[src/rtl/text_feeder_if.sv]
// Character bus between the host-side writer and the text feeder.
// The master side writes characters and supplies init_done; the slave side
// (text_feeder) returns the paced character stream and FIFO status.
interface text_feeder_if #(
  parameter int DEPTH = 16
) ();
  localparam int CW = $clog2(DEPTH) + 1;

  logic          wr_en;
  logic [6:0]    wr_data;
  logic          init_done;
  logic [6:0]    data_out;
  logic          data_valid;
  logic          full;
  logic          empty;
  logic [CW-1:0] count;
  logic          overflow;

  modport master (
    output wr_en, wr_data, init_done,
    input  data_out, data_valid, full, empty, count, overflow
  );

  modport slave (
    input  wr_en, wr_data, init_done,
    output data_out, data_valid, full, empty, count, overflow
  );
endinterface

[src/rtl/text_feeder.sv]
// Paced 7-bit character source ahead of the RC4 encryptor.
// Characters are buffered in a small FIFO and released as single-cycle
// data_valid pulses, at least GAP idle cycles apart, once init_done is seen.
//
// state     | meaning
// ----------+----------------------------------------------------------
// WAIT_INIT | encryptor not ready; no pops until init_done is sampled high
// IDLE      | ready; pops the head character whenever the FIFO is non-empty
// GAP_WAIT  | enforcing the minimum spacing after a pop; init_done ignored
module text_feeder #(
  parameter int DEPTH = 16,
  parameter int GAP   = 4
) (
  input  logic           clk,
  input  logic           reset,
  text_feeder_if.slave   bus
);
  localparam int AW = $clog2(DEPTH);
  localparam int CW = AW + 1;
  localparam int GW = $clog2(GAP + 1);

  typedef enum logic [1:0] {
    WAIT_INIT = 2'd0,
    IDLE      = 2'd1,
    GAP_WAIT  = 2'd2
  } state_t;

  state_t        state_q, state_d;
  logic [AW-1:0] wr_ptr_q, wr_ptr_d;
  logic [AW-1:0] rd_ptr_q, rd_ptr_d;
  logic [CW-1:0] count_q, count_d;
  logic [GW-1:0] gap_cnt_q, gap_cnt_d;
  logic [6:0]    data_out_q, data_out_d;
  logic          data_valid_q, data_valid_d;
  logic          overflow_q, overflow_d;
  logic [6:0]    mem_q [DEPTH];

  logic          full_w;
  logic          empty_w;
  logic          wr_acc;
  logic          pop;

  // Full/empty come only from the registered count, so a same-edge pop never
  // frees space for a write and a fresh write is never popped on its own edge.
  assign full_w  = (count_q == CW'(DEPTH));
  assign empty_w = (count_q == '0);
  assign wr_acc  = bus.wr_en && !full_w;

  // Pacing FSM: next state, pop decision and output register loads.
  always_comb begin
    state_d      = state_q;
    gap_cnt_d    = gap_cnt_q;
    data_out_d   = data_out_q;
    data_valid_d = 1'b0;
    pop          = 1'b0;
    case (state_q)
      WAIT_INIT: begin
        if (bus.init_done) state_d = IDLE;
      end
      IDLE: begin
        if (!bus.init_done) begin
          state_d = WAIT_INIT;
        end else if (!empty_w) begin
          pop          = 1'b1;
          data_out_d   = mem_q[rd_ptr_q];
          data_valid_d = 1'b1;
          gap_cnt_d    = GW'(GAP);
          state_d      = GAP_WAIT;
        end
      end
      GAP_WAIT: begin
        gap_cnt_d = gap_cnt_q - GW'(1);
        if (gap_cnt_q == GW'(1)) state_d = IDLE;
      end
      default: begin
        state_d   = WAIT_INIT;
        gap_cnt_d = '0;
      end
    endcase
  end

  // FIFO bookkeeping: pointers, occupancy and the sticky overflow flag.
  always_comb begin
    wr_ptr_d   = wr_ptr_q;
    rd_ptr_d   = rd_ptr_q;
    count_d    = count_q;
    overflow_d = overflow_q;
    if (wr_acc) wr_ptr_d = wr_ptr_q + AW'(1);
    if (pop)    rd_ptr_d = rd_ptr_q + AW'(1);
    if (bus.wr_en && full_w) overflow_d = 1'b1;
    case ({wr_acc, pop})
      2'b10:   count_d = count_q + CW'(1);
      2'b01:   count_d = count_q - CW'(1);
      default: count_d = count_q;
    endcase
  end

  // State and control registers, cleared asynchronously.
  always_ff @(posedge clk or negedge reset) begin
    if (!reset) begin
      state_q      <= WAIT_INIT;
      wr_ptr_q     <= '0;
      rd_ptr_q     <= '0;
      count_q      <= '0;
      gap_cnt_q    <= '0;
      data_out_q   <= '0;
      data_valid_q <= 1'b0;
      overflow_q   <= 1'b0;
    end else begin
      state_q      <= state_d;
      wr_ptr_q     <= wr_ptr_d;
      rd_ptr_q     <= rd_ptr_d;
      count_q      <= count_d;
      gap_cnt_q    <= gap_cnt_d;
      data_out_q   <= data_out_d;
      data_valid_q <= data_valid_d;
      overflow_q   <= overflow_d;
    end
  end

  // Character storage; not reset, stale contents are unreachable after reset.
  always_ff @(posedge clk) begin
    if (wr_acc) mem_q[wr_ptr_q] <= bus.wr_data;
  end

  assign bus.data_out   = data_out_q;
  assign bus.data_valid = data_valid_q;
  assign bus.full       = full_w;
  assign bus.empty      = empty_w;
  assign bus.count      = count_q;
  assign bus.overflow   = overflow_q;
endmodule
[src/flat_wrapper.sv]
// flat-port wrapper written by rule: the top's interface ports become plain ports
module text_feeder_flat 
#(
  parameter int DEPTH = 16,
  parameter int GAP   = 4
)
  (clk, reset, bus_wr_en, bus_wr_data, bus_init_done, bus_data_out, bus_data_valid, bus_full, bus_empty, bus_count, bus_overflow);
  text_feeder_if #(.DEPTH(DEPTH)) bus_i ();
  input  logic clk;
  input  logic reset;
  input wire logic [$bits(bus_i.wr_en)-1:0] bus_wr_en;
  input wire logic [$bits(bus_i.wr_data)-1:0] bus_wr_data;
  input wire logic [$bits(bus_i.init_done)-1:0] bus_init_done;
  output wire logic [$bits(bus_i.data_out)-1:0] bus_data_out;
  output wire logic [$bits(bus_i.data_valid)-1:0] bus_data_valid;
  output wire logic [$bits(bus_i.full)-1:0] bus_full;
  output wire logic [$bits(bus_i.empty)-1:0] bus_empty;
  output wire logic [$bits(bus_i.count)-1:0] bus_count;
  output wire logic [$bits(bus_i.overflow)-1:0] bus_overflow;
  assign bus_i.wr_en = bus_wr_en;
  assign bus_i.wr_data = bus_wr_data;
  assign bus_i.init_done = bus_init_done;
  assign bus_data_out = bus_i.data_out;
  assign bus_data_valid = bus_i.data_valid;
  assign bus_full = bus_i.full;
  assign bus_empty = bus_i.empty;
  assign bus_count = bus_i.count;
  assign bus_overflow = bus_i.overflow;
  text_feeder #(.DEPTH(DEPTH), .GAP(GAP)) u_core (.clk(clk), .reset(reset), .bus(bus_i));
endmodule
[config.mk]
export PLATFORM = ihp-sg13g2
export DESIGN_NAME = text_feeder_flat
export DESIGN_NICKNAME = d
export VERILOG_FILES = /design/src/rtl/text_feeder_if.sv /design/src/rtl/text_feeder.sv /design/src/flat_wrapper.sv
export SDC_FILE = /design/constraint.sdc
export NUM_CORES = 1
export LEC_CHECK = 0
export ABC_AREA = 1
export BUFFER_PORTS_ARGS = -buffer_cell sg13g2_buf_4
export CAP_MARGIN = 10
export CORE_AREA = 18 18 174 177
export DETAILED_ROUTE_END_ITERATION = 8
export DIE_AREA = 0 0 192 195
export PLACE_DENSITY = 0.65
export SLEW_MARGIN = 25
export SYNTH_ARGS = -nofsm -noshare
export SYNTH_HDL_FRONTEND = slang
export SYNTH_SLANG_ARGS = --single-unit
[constraint.sdc]
create_clock -name clk -period 1.6 [get_ports clk]
set_clock_uncertainty 0.2 [all_clocks]
set_input_delay 0.16 -clock clk [delete_from_list [all_inputs] [get_ports clk]]
set_output_delay 0.16 -clock clk [all_outputs]
set_load 0.03 [all_outputs]
Word level (Yosys, flattened, before mapping). Memories as Yosys holds them, arrays and structs flattened. A register that Yosys moved wholly into a read port is not among the register bits. Cells that the tools add are included.

Add/subtract/negate cells: 5. Multiply operators: 0. Divide/modulo/power cells: 0. $lt $le $gt $ge: 0. Equal/unequal tests: 11. Shifts and indexed selects: 0. Muxes and demuxes: 14. Bitwise operators: 2. Reductions and logical operators: 10.

Operators with widths (number): $pmux 5 s2 (1); $pmux 3 s3 (1); $reduce_and 3->1 (3); $add 4x1->4 const B (2); $mux 2 (4); $mux 3 (2); $ne 2x2->1 const B (3); $pmux 2 s3 (1); $add 5x1->5 const B (1); $eq 5x5->1 const B (1); $logic_not 5->1 (1); $mux 1 (5); $sub 5x1->5 const B (1); $eq 2x1->1 const B (2); $eq 2x2->1 const B (2); $eq 3x1->1 const B (1); $ne 3x3->1 const B (1); $sub 3x1->3 const B (1); $logic_and 1x1->1 (2); $logic_not 1->1 (2); $logic_not 2->1 (1); $ne 2x1->1 const B (1); $not 1->1 (2); $reduce_bool 2->1 (1).

Register bits: 20. Latch bits: 0. RAM bits: 112. Memory bits (read-only): 0. Input port bits: 11. Memories: 1.

Memory list: u_core.mem_q (depth 16, width 7, read ports 1, clocked after Yosys merged registers in 1, wr ports 1, RTL line text_feeder.sv:36) `logic [6:0] mem_q [DEPTH];`.

Longest topological paths before layout. Gate-level depths: netlist of run 1.

Depth in word-level cells: 6. Mapped depth: 15. Depth with buffers taken out: 13.

Worst setup path before layout of run 1. No wires, ideal clock.

Kind: reg-to-reg. Start point: register u_core.count_q[0], in the netlist u_core.bus.count[0]. End point: register u_core.count_q[4], in the netlist u_core.bus.count[4]. Setup time: 127 ps. Arrival time: 1275 ps. Data required time: 1273 ps. Setup slack: -2 ps. Stages on the path, launching flop included: 14. Buffers on the path: 2. Period minus slack after synthesis: 1602 ps. Path through: dfrbpq_1 nor2_2 nand2_2 nor2b_2 nor2b_2 buf_8 nand2_2 buf_8 nand2_2 a21oi_2 nand2_1 o21ai_1 nand2_2 xnor2_1.

Cells in the longest elaborated chain, start to end: 6.

RTL lines: start, declared (RTL line text_feeder.sv:31) `logic [CW-1:0] count_q, count_d;`; start signal, assigned (RTL line text_feeder.sv:113) `count_q <= count_d;`; $logic_not 5->1 * (RTL line text_feeder.sv:46) `assign empty_w = (count_q == '0);`; net bus_empty (RTL line flat_wrapper.sv:17) `output wire logic [$bits(bus_i.empty)-1:0] bus_empty;`; $mux 1 * (3 in a row); net u_core.data_valid_d (RTL line text_feeder.sv:34) `logic data_valid_q, data_valid_d;`; $eq 2x1->1 / $eq 2x2->1 (equally long branches) (RTL line text_feeder.sv:91) `case ({wr_acc, pop})`; $pmux 5 s2 / $reduce_bool 2->1 (equally long branches).

The timed path passes the listed nets; every way through them passes the cells marked *. A chain may end at the register's enable or synchronous reset.

Worst setup path in the final report of run 1.
Start point: register u_core.count_q[2], in the netlist u_core.bus.count[2]. End point: register u_core.count_q[4], in the netlist u_core.bus.count[4].

Cells in the longest elaborated chain, start to end: 6.

RTL lines: $logic_not 5->1 (RTL line text_feeder.sv:46); $mux 1 (RTL line text_feeder.sv:63) `end else if (!empty_w) begin`; $mux 1 (RTL line text_feeder.sv:61) `if (!bus.init_done) begin`; $mux 1 (RTL line text_feeder.sv:56) `case (state_q)`; $eq 2x1->1 / $eq 2x2->1 (equally long branches) (RTL line text_feeder.sv:91); $pmux 5 s2 / $reduce_bool 2->1 (equally long branches).

Several ways; a longest one is shown, not always the timed one.

==> results of run 1 <==
==> timing repair <==
| item | 4_1_cts | 5_1_grt |
|---|---|---|
| resized for setup | 0 | 12 |
| setup buffers | 1 | 21 |
| hold endpoints to repair | 33 | 0 |
| hold buffers | 9 | 0 |
| gates cloned | 0 | 0 |
| endpoints found under the setup margin | 1 | 74 |
| pin swaps | 0 | 8 |
==> power groups by stage <==
stage / combinational, mW / clock [mW] / sequential [mW]
2_1_floorplan: 2.47 / 0 / 7.49
3_3_place_gp: 3.64 / 0 / 7.55
3_5_place_dp: 3.73 / 0 / 7.58
4_1_cts: 3.80 / 4.28 / 7.57
5_1_grt: 4.37 / 4.46 / 7.69
6_report: 3.93 / 4.24 / 7.56
==> per-layer routing <==
layer	part of all wire [%]	wire, µm	up-vias	global-route usage [%]
Metal1	-	-	2935	-
Metal2	52	12600	2712	21.6
Metal3	43	10500	190	13.6
Metal4	4.4	1060	2	0.0116
Metal5	0.062	15	-	0
==> flip-flops by register name (all words and copies together) (netlist names) <==
register,cells
u_core.bus.count,5
u_core.bus.data_out,7
u_core.bus.data_valid,1
u_core.bus.overflow,1
u_core.gap_cnt_q,3
u_core.mem_q,112
u_core.rd_ptr_q,4
u_core.state_q,2
u_core.wr_ptr_q,4
==> layout by cell type, fill, tap and decap left out <==
master / netlist / layout
sg13g2_nand2b_1: 33 / 33
sg13g2_a21oi_2: 1 / 1
sg13g2_buf_16: 0 / 16
sg13g2_nor2_2: 3 / 4
sg13g2_dfrbpq_1: 139 / 136
sg13g2_buf_1: 24 / 87
sg13g2_nor2b_1: 3 / 3
sg13g2_a21oi_1: 24 / 24
sg13g2_inv_1: 34 / 45
sg13g2_inv_2: 1 / 1
sg13g2_tiehi: 1 / 112
sg13g2_a22oi_1: 12 / 12
sg13g2_nand3_1: 47 / 47
sg13g2_and2_1: 3 / 3
sg13g2_nor3_2: 2 / 3
sg13g2_o21ai_1: 150 / 150
sg13g2_nand2_2: 23 / 24
sg13g2_a221oi_1: 11 / 11
sg13g2_buf_4: 6 / 31
sg13g2_a21o_1: 5 / 5
sg13g2_buf_8: 3 / 37
sg13g2_buf_2: 16 / 16
sg13g2_nor3_1: 6 / 5
sg13g2_xnor2_1: 7 / 7
sg13g2_xor2_1: 1 / 1
sg13g2_dfrbpq_2: 0 / 3
sg13g2_nor2_1: 25 / 24
sg13g2_nand2_1: 136 / 135
sg13g2_dlygate4sd3_1: 0 / 9
sg13g2_nor2b_2: 2 / 2
==> cells by family after synthesis <==
family	share of synthesized area [%]
AO/OA/AOI/OAI	16.4
XOR/XNOR	0.976
buffers and inverters	5.63
flip-flops	57.3
other	0.0610
AND/OR/NAND/NOR	19.7
==> worst paths after layout <==
path / start / endpoint / slack (ps) / cells after the start
max in group asynchronous: reset / u_core.gap_cnt_q[0] / 660 / 4
setup reg to reg: u_core.bus.count[2] / u_core.bus.count[4] / 50 / 11
hold / removal: bus_wr_data[4] / u_core.mem_q[14][4] / 30 / 4
hold reg to reg: u_core.bus.overflow / u_core.bus.overflow / 90 / 1
setup / recovery: u_core.bus.count[2] / u_core.bus.count[4] / 50 / 11
min in group asynchronous: reset / u_core.wr_ptr_q[0] / 170 / 2
==> metrics by stage <==
step           TNS, ps  instances  hold slack [ps]  setup slack, ps  area (µm²)
3_5_place_dp         0        895             81.6             53.2       13300
5_1_grt           -129        987             42.8            -44.1       15300
3_3_place_gp         0        895             75.0              103       13300
4_1_cts              0        966             23.2             21.1       15100
2_1_floorplan        0        829             57.0             26.6       12700
6_report             0        987             27.5             46.6       15300
==> layout make-up <==
| class | count | share of cell area (%) |
|---|---|---|
| clock buffers | 50 | 9.90 |
| flip-flops and latches | 139 | 44.6 |
| repair buffers | 146 | 9.56 |
| tie cells | 112 | 5.32 |
| clock inverters | 11 | 0.392 |
| multi-input cells | 494 | 28.9 |
| inverters | 35 | 1.26 |
==> critical path: cells and delay by family (launching register included) <==
| family | cells | cell delay, ps |
|---|---|---|
| xor gates and xnor gates | 1 | 90 |
| buffers and inverters | 2 | 190 |
| AOI/OAI and AO/OA | 2 | 260 |
| and+or+nand+nor | 6 | 490 |
| DFF | 1 | 200 |
==> insert_results.sql, run 1 <==
INSERT INTO impl_metrics (metric_group, metric, value, unit) VALUES
('timing', 'worst-slew-pin-transition', '383', 'ps'),
('clock_network', 'tritoncts', 'done', ''),
('global_routing', 'global_route.usage.total', '8.61', '%'),
('critical_path', 'path_common_cell', 'sg13g2_nand2_2', ''),
('yosys', 'synth-main-ff-cell', 'sg13g2_dfrbpq_1', ''),
('clock_network', 'htree_num_levels', '5', ''),
('critical_path', 'crit_path_start_kind', 'register', ''),
('routing', 'final_antenna_net_count', '0', ''),
('global_routing', 'first_global_vias', '5639', ''),
('routing', 'finalWirelength', '24200', 'µm'),
('clock_network', 'cts.sinks', '139', ''),
('yosys', 'synth.distinct_cells', '27', ''),
('timing', 'max-slew-margin-rel', '84.7', '%'),
('yosys', 'synthesis.instances', '718', ''),
('routing', 'detailroute.via_count', '5839', ''),
('placement', 'finalWeightedCongestion', '0.452', ''),
('power', 'pwr_density_cell', '1030', 'mW/mm²'),
('die', 'fp.dieW', '192', 'µm'),
('cells_and_area', 'nets', '988', ''),
('power', 'p_clk_share', '26.9', '%'),
('hold_path', 'worst_hold_path_type', 'input pin to register', ''),
('global_routing', 'grt_max_degree', '17', ''),
('critical_path', 'arrival', '1600', 'ps'),
('yosys', 'post-synth-top-count-cell', 'sg13g2_o21ai_1', ''),
('global_routing', 'antenna_violations_before_repair', '0', ''),
('timing', 'timing.fmax', '644', 'MHz'),
('yosys', 'avgSynthCellArea', '16.6', 'µm²'),
('power', 'static-leakage-power', '654', 'nW'),
('yosys', 'synth-seq-area-share', '57.3', '%'),
('power', 'power.share.sequential', '48.1', '%'),
('timing', 'finalMaxSlewViolations', '0', ''),
('critical_path', 'cp_slowest_stage_delay', '200', 'ps'),
('die', 'fp-row-count', '41', ''),
('global_routing', 'global_route.overflow_total', '0', ''),
('placement', 'buffer_ports.inserted', '26', ''),
('clock_network', 'cts-buffers-inserted', '49', ''),
('power', 'post-layout-total-power', '15.7', 'mW'),
('critical_path', 'criticalPathCategory', 'register to register', ''),
('critical_path', 'largest_driver_fanout_on_the_critical_path', '6', ''),
('routing', 'drt_iter0_drc', '355', ''),
('cells_and_area', 'insertedDiodeCount', '0', ''),
('die', 'initial_core_util', '49.3', '%'),
('die', 'design.core.area', '0.0241', 'mm²'),
('power', 'power.switching_fraction', '27.1', '%'),
('yosys', 'mappedNetlistArea', '0.0119', 'mm²'),
('placement', 'detailed_place_hpwl', '17600', 'µm'),
('cells_and_area', 'multi_input_area', '0.00442', 'mm²'),
('critical_path', 'critical-path-slowest-cell', 'sg13g2_dfrbpq_2', ''),
('status', 'violations', 'fanout limit', ''),
('timing', 'rsz0062_at_grt', 'yes', ''),
('die', 'count_of_boundary_i_o_pins', '27', ''),
('die', 'tap_cells', '0', ''),
('yosys', 'yosys.area.top_type_share', '57.3', '%'),
('routing', 'detail_route.drc_violations', '0', ''),
('job', 'cap_viol_max_count', '0', ''),
('timing', 'finalWorstPathRequiredPeriod', '1550', 'ps'),
('routing', 'vias_per_cell', '5.92', ''),
('clock_network', 'cts_root_buffer_type', 'sg13g2_buf_8', ''),
('timing', 'finalSetupViolations', '0', ''),
('power', 'netSwitchingPower', '4.26', 'mW'),
('timing', 'final.period_utilization', '97.1', '%'),
('clock_network', 'clk_latency', '360', 'ps'),
('power', 'vdd_ir_drop_max', '11.7', 'mV'),
('critical_path', 'cp-end-kind', 'register', ''),
('yosys', 'synthTopCellsByArea', 'sg13g2_dfrbpq_1, sg13g2_o21ai_1, sg13g2_nand2_1, sg13g2_nand3_1, sg13g2_nand2b_1', ''),
('status', 'outcome', 'complete, but fails checks', ''),
('die', 'dieArea', '0.0374', 'mm²'),
('power', 'comb_power_share', '25.0', '%'),
('clock_network', 'path_clk_slew', '30', 'ps'),
('timing', 'drv_fanout', '1', ''),
('cells_and_area', 'syn_to_final_growth', '28.4', '%');
Power figures use the tool's default switching activity.
==> run 2: changes to the inputs <==
--- a/config.mk
+++ b/config.mk
@@ -9,6 +9,7 @@
 export BUFFER_PORTS_ARGS = -buffer_cell sg13g2_buf_4
 export CAP_MARGIN = 10
 export CORE_AREA = 18 18 174 177
+export CTS_BUF_LIST = sg13g2_buf_8 sg13g2_buf_16
 export DETAILED_ROUTE_END_ITERATION = 8
 export DIE_AREA = 0 0 192 195
 export PLACE_DENSITY = 0.65
==> constraint.sdc (replaced) <==
create_clock -name clk -period 1.8 [get_ports clk]
set_clock_uncertainty 0.2 [all_clocks]
set_input_delay 0.18 -clock clk [delete_from_list [all_inputs] [get_ports clk]]
set_output_delay 0.18 -clock clk [all_outputs]
set_load 0.03 [all_outputs]
==> insert_results.sql, run 2 (synthesis gave the netlist of run 1 again) <==
INSERT INTO impl_metrics (metric_group, metric, value, unit) VALUES
('status', 'outcome', 'complete, but fails checks', ''),
('status', 'violations', 'fanout limit', ''),
('power', 'pwr_density_cell', '925', 'mW/mm²'),
('clock_network', 'cts_root_buffer_type', 'sg13g2_buf_8', ''),
('timing', 'finalMaxSlewViolations', '0', ''),
('die', 'design.core.area', '0.0241', 'mm²'),
('timing', 'finalWorstPathRequiredPeriod', '1700', 'ps'),
('clock_network', 'clk_latency', '370', 'ps'),
('timing', 'post-route-worst-setup-slack', '101', 'ps'),
('die', 'count_of_boundary_i_o_pins', '27', ''),
('global_routing', 'global_route.overflow_total', '0', ''),
('power', 'vdd_ir_drop_max', '21.9', 'mV'),
('placement', 'dpl-instance-area', '0.0131', 'mm²'),
('power', 'post-layout-total-power', '13.8', 'mW'),
('die', 'die_height', '195', 'µm'),
('power', 'static-leakage-power', '669', 'nW'),
('critical_path', 'crit_path_start_kind', 'register', ''),
('cells_and_area', 'layout.cell_area.non_filler', '0.0149', 'mm²'),
('die', 'tap_cells', '0', ''),
('critical_path', 'critical-path-slowest-cell', 'sg13g2_dfrbpq_1', ''),
('cells_and_area', 'syn_to_final_growth', '25.5', '%'),
('global_routing', 'global_route.usage.total', '8.67', '%'),
('routing', 'vias_per_cell', '5.84', ''),
('routing', 'detailroute.via_count', '5534', ''),
('critical_path', 'critical_path_required', '1820', 'ps'),
('global_routing', 'antenna_violations_before_repair', '0', ''),
('clock_network', 'cts.sinks', '139', ''),
('global_routing', 'grt_max_degree', '17', ''),
('timing', 'finalHoldViolCount', '0', ''),
('die', 'dieArea', '0.0374', 'mm²'),
('routing', 'drtPass1Iterations', '4', ''),
('job', 'cap_viol_max_count', '0', ''),
('cells_and_area', 'most-common-layout-cells', 'sg13g2_o21ai_1, sg13g2_dfrbpq_1, sg13g2_nand2_1', ''),
('timing', 'timing.fmax', '589', 'MHz'),
('die', 'initial_core_util', '49.3', '%'),
('critical_path', 'criticalPathCategory', 'register to register', ''),
('routing', 'finalWirelength', '23700', 'µm'),
('timing', 'drv_fanout', '1', ''),
('routing', 'final_antenna_net_count', '0', ''),
('die', 'fp-row-count', '41', ''),
('clock_network', 'max_buffers_root_to_sink', '3', ''),
('cells_and_area', 'largest_register_ffs', '112', ''),
('critical_path', 'cp_top_family', 'simple AND/OR/NAND/NOR gates', ''),
('critical_path', 'cp_slowest_stage_delay', '260', 'ps'),
('routing', 'detail_route.wl_per_cell', '25.0', 'µm'),
('critical_path', 'largest_driver_fanout_on_the_critical_path', '8', ''),
('critical_path', 'cp.buffers_inverters', '3', ''),
('clock_network', 'tritoncts', 'done', ''),
('global_routing', 'first_global_vias', '5744', ''),
('clock_network', 'cts-buffers-inserted', '49', ''),
('clock_network', 'htree_num_levels', '5', ''),
('timing', 'finalSetupViolations', '0', ''),
('routing', 'detail_route.drc_violations', '0', ''),
('cells_and_area', 'proportion_of_layout_cells_with_a_drive_suffix_above_1', '13.6', '%'),
('clock_network', 'path_clk_slew', '20', 'ps'),
('hold_path', 'worst_hold_path_type', 'input pin to register', ''),
('cells_and_area', 'final_common_cell', 'sg13g2_o21ai_1', ''),
('die', 'fp.dieW', '192', 'µm'),
('placement', 'detailed_place_hpwl', '17600', 'µm'),
('timing', 'max-slew-margin-rel', '84.5', '%'),
('critical_path', 'arrival', '1720', 'ps'),
('cells_and_area', 'nets', '949', ''),
('timing', 'final.period_utilization', '94.4', '%'),
('placement', 'buffer_ports.inserted', '26', ''),
('placement', 'dp_worst_setup_slack', '81.0', 'ps'),
('routing', 'drt_iter0_drc', '227', ''),
('cells_and_area', 'max_flop_register', 'u_core.mem_q', ''),
('timing', 'worst-slew-pin-transition', '389', 'ps'),
('critical_path', 'path_cells', 'nor2_2 -> nand3_1 -> nand2_1 -> buf_2 -> nor3_2 -> buf_8 -> nand2_2 -> buf_1 -> o21ai_1', ''),
('cells_and_area', 'insertedDiodeCount', '0', ''),
('global_routing', 'first_pass_grt_wire_length', '37600', 'µm'),
('placement', 'finalWeightedCongestion', '0.444', ''),
('critical_path', 'cp-end-kind', 'register', '');
==> run 2: per-stage QoR <==
step	setup TNS [ps]	std cells	utilization, %	hold WS, ps
floorplan	0	829	-	65.5
detailed placement	0	874	54.5	78.7
CTS	0	943	61.6	37.5
finish	0	947	61.9	40.4
global route	-37.1	947	61.9	52.9
global placement	0	874	54.5	77.1
==> run 2: layout make-up <==
cell class	count	area, µm²
Clock buffer	49	1500
Clock inverter	11	59.9
Fill cell	1266	9180
Inverter	35	192
Multi-Input combinational cell	494	4410
Sequential cell	139	6810
Tie cell	112	813
Timing Repair Buffer	107	1130
==> run 2: timing repair <==
item                                    4_1_cts  5_1_grt
setup buffers                                 0        4
endpoints found under the setup margin        0       27
hold buffers                                  9        0
endpoints found under the hold margin        37        0
gates resized for setup                       0        1
==> run 2: path summary, 6_finish.rpt <==
kind,from,slack (ps),cells past startpoint,endpoint
max in group asynchronous,reset,790,4,u_core.rd_ptr_q[2]
min in group asynchronous,reset,190,2,u_core.bus.count[2]
worst min register to register,u_core.mem_q[12][6],90,2,u_core.mem_q[12][6]
worst max-delay path,u_core.bus.count[0],100,9,u_core.mem_q[12][5]
worst max register to register,u_core.bus.count[0],100,9,u_core.mem_q[12][5]
worst min-delay path,bus_wr_data[6],40,4,u_core.mem_q[12][6]
==> run 2: where the power goes <==
group	total (mW)	internal, mW	switching (mW)
Clock	3.79	2.65	1.14
Combinational	3.33	1.27	2.06
Sequential	6.69	6.14	0.551
Total	13.8	10.1	3.74
==> run 2: worst min-delay path: stages <==
cell	delay, ps
sg13g2_buf_4	60
sg13g2_inv_1	30
sg13g2_buf_1	200
sg13g2_o21ai_1	100
==> run 2: per-layer routing <==
layer | part of all wire [%] | vias to the layer above | GRT usage [%] | wire (µm)
Metal5 | 0.25 | - | 0 | 59
Metal4 | 2.7 | 4 | 0.163 | 647
Metal3 | 45 | 93 | 14.1 | 10600
Metal2 | 52 | 2572 | 21.1 | 12400
Metal1 | - | 2865 | - | -
==> run 3: changes to the inputs <==
--- a/config.mk
+++ b/config.mk
@@ -12,7 +12,7 @@
 export CTS_BUF_LIST = sg13g2_buf_8 sg13g2_buf_16
 export DETAILED_ROUTE_END_ITERATION = 8
 export DIE_AREA = 0 0 192 195
-export PLACE_DENSITY = 0.65
+export PLACE_DENSITY = 0.68
 export SLEW_MARGIN = 25
 export SYNTH_ARGS = -nofsm -noshare
 export SYNTH_HDL_FRONTEND = slang
==> constraint.sdc (replaced) <==
create_clock -name clk -period 1.5 [get_ports clk]
set_clock_uncertainty 0.2 [all_clocks]
set_input_delay 0.15 -clock clk [delete_from_list [all_inputs] [get_ports clk]]
set_output_delay 0.15 -clock clk [all_outputs]
set_load 0.03 [all_outputs]
==> insert_results.sql, run 3 (synthesis gave the netlist of run 1 again) <==
INSERT INTO impl_metrics (metric_group, metric, value, unit) VALUES
('status', 'outcome', 'complete, but fails checks', ''),
('status', 'violations', 'fanout limit', ''),
('hold_path', 'worst_hold_path_type', 'input pin to register', ''),
('die', 'count_of_boundary_i_o_pins', '27', ''),
('cells_and_area', 'nets', '985', ''),
('timing', 'worst-slew-pin-transition', '270', 'ps'),
('global_routing', 'global_route.overflow_total', '0', ''),
('cells_and_area', 'sequential_cell_area', '0.00682', 'mm²'),
('routing', 'detail_route.wl_per_cell', '24.6', 'µm'),
('cells_and_area', 'filler_cell_count', '1197', ''),
('job', 'cap_viol_max_count', '0', ''),
('power', 'vdd_ir_drop_max', '21.5', 'mV'),
('routing', 'final_antenna_net_count', '0', ''),
('placement', 'buffer_ports.inserted', '26', ''),
('die', 'initial_core_util', '49.3', '%'),
('die', 'dieArea', '0.0374', 'mm²'),
('power', 'power.switching_fraction', '27.0', '%'),
('routing', 'drtPass1Iterations', '5', ''),
('clock_network', 'path_clk_slew', '20', 'ps'),
('routing', 'detail_route.drc_violations', '0', ''),
('cells_and_area', 'most-common-layout-cells', 'sg13g2_o21ai_1, sg13g2_dfrbpq_1, sg13g2_nand2_1', ''),
('timing', 'finalHoldViolCount', '0', ''),
('power', 'p_clk_share', '26.8', '%'),
('timing', 'finalMaxSlewViolations', '0', ''),
('timing', 'drv_fanout', '1', ''),
('timing', 'hold_slack', '43.2', 'ps'),
('routing', 'detailroute.via_count', '5652', ''),
('die', 'tap_cells', '0', ''),
('cells_and_area', 'syn_to_final_growth', '29.6', '%'),
('routing', 'drt_iter0_drc', '297', ''),
('global_routing', 'global_route.usage.total', '8.70', '%'),
('critical_path', 'criticalPathCategory', 'register to register', ''),
('cells_and_area', 'largest_register_ffs', '112', ''),
('placement', 'detailed_place_hpwl', '17900', 'µm'),
('cells_and_area', 'insertedDiodeCount', '0', ''),
('timing', 'max-slew-margin-rel', '89.2', '%'),
('clock_network', 'cts-buffers-inserted', '49', ''),
('critical_path', 'cp-end-kind', 'register', ''),
('die', 'design.core.area', '0.0241', 'mm²'),
('global_routing', 'antenna_violations_before_repair', '0', ''),
('cells_and_area', 'max_flop_register', 'u_core.mem_q', ''),
('placement', 'finalWeightedCongestion', '0.457', ''),
('critical_path', 'largest_driver_fanout_on_the_critical_path', '8', ''),
('clock_network', 'cts_root_buffer_type', 'sg13g2_buf_8', ''),
('power', 'pwr_density_cell', '1100', 'mW/mm²'),
('power', 'netSwitchingPower', '4.58', 'mW'),
('global_routing', 'first_pass_grt_wire_length', '37500', 'µm'),
('cells_and_area', 'multi_input_area', '0.00446', 'mm²'),
('clock_network', 'clk_latency', '370', 'ps'),
('cells_and_area', 'final_common_cell', 'sg13g2_o21ai_1', ''),
('timing', 'timing.fmax', '677', 'MHz'),
('routing', 'vias_per_cell', '5.74', ''),
('power', 'comb_power_share', '25.7', '%'),
('die', 'fp-row-count', '41', ''),
('global_routing', 'grt_max_degree', '17', ''),
('power', 'post-layout-total-power', '16.9', 'mW'),
('clock_network', 'cts.sinks', '139', ''),
('power', 'power.share.sequential', '47.5', '%'),
('power', 'static-leakage-power', '655', 'nW'),
('critical_path', 'arrival', '1520', 'ps'),
('die', 'die_height', '195', 'µm'),
('die', 'fp.dieW', '192', 'µm'),
('critical_path', 'crit_path_start_kind', 'register', ''),
('timing', 'final.period_utilization', '98.5', '%'),
('critical_path', 'critical_path_required', '1540', 'ps'),
('clock_network', 'htree_num_levels', '5', ''),
('timing', 'finalWorstPathRequiredPeriod', '1480', 'ps'),
('clock_network', 'tritoncts', 'done', ''),
('cells_and_area', 'proportion_of_layout_cells_with_a_drive_suffix_above_1', '17.7', '%'),
('power', 'internal_power', '12.3', 'mW'),
('timing', 'rsz0062_at_grt', 'yes', ''),
('routing', 'finalWirelength', '24200', 'µm'),
('global_routing', 'first_global_vias', '5704', ''),
('clock_network', 'max_buffers_root_to_sink', '3', ''),
('timing', 'finalSetupViolations', '0', '');
==> run 3: per-layer routing <==
layer	global-route usage [%]	vias up	routed length, µm
Metal3	13.7	142	10300
Metal1	-	2935	-
Metal5	0	-	18
Metal2	21.7	2573	12600
Metal4	0.151	2	1210
==> run 3: power groups by stage <==
stage | combinational [mW] | clock, mW | sequential (mW)
finish | 4.35 | 4.54 | 8.03
global route | 4.82 | 4.78 | 8.16
CTS | 4.20 | 4.57 | 8.02
detailed placement | 4.14 | 0 | 8.05
global placement | 4.02 | 0 | 8.01
floorplan | 2.63 | 0 | 8.00
==> run 3: worst paths after layout <==
kind,slack (ps),depth (start not counted),end,startpoint
max,20,10,u_core.bus.count[4],u_core.bus.count[2]
min,40,4,u_core.mem_q[12][6],bus_wr_data[6]
max reg2reg,20,10,u_core.bus.count[4],u_core.bus.count[2]
min reg2reg,80,2,u_core.mem_q[0][0],u_core.mem_q[0][0]
max in group asynchronous,610,3,u_core.bus.data_out[3],reset
min in group asynchronous,160,2,u_core.bus.count[3],reset
==> run 3: final cells by class <==
cell class / instances / area share [%]
Clock buffer: 49 / 9.76
Clock inverter: 12 / 0.424
Inverter: 35 / 1.31
Multi-Input combinational cell: 494 / 28.9
Sequential cell: 139 / 44.3
Tie cell: 112 / 5.28
Timing Repair Buffer: 143 / 10.1
==> run 3: stage by stage <==
step	instances	util (%)	worst slack [ps]	TNS [ps]	instance area, µm²
CTS	974	63.0	2.69	0	15200
global placement	903	55.8	-14.1	-14.1	13500
detailed placement	903	55.8	-42.5	-45.0	13500
global route	984	63.9	-103	-776	15400
floorplan	829	-	-22.9	-22.9	12700
finish	984	63.9	22.9	0	15400
==> run 3: worst max-delay path, cell delays in order (launching register included) <==
cell and delay, ps:
sg13g2_dfrbpq_2 200, sg13g2_nor2_2 80, sg13g2_nand3_1 120, sg13g2_nand2_2 90
sg13g2_buf_8 80, sg13g2_nand2_2 130, sg13g2_nor2_2 110, sg13g2_a21oi_2 60
sg13g2_o21ai_1 130, sg13g2_nand2_2 70, sg13g2_xnor2_1 100
==> run 3: what timing repair did <==
item,4_1_cts,5_1_grt
cloned,0,0
pin swaps,2,13
setup buffers,1,11
endpoints found under the setup margin,2,95
hold buffers,9,0
resized for setup,2,45
hold endpoints to repair,52,0
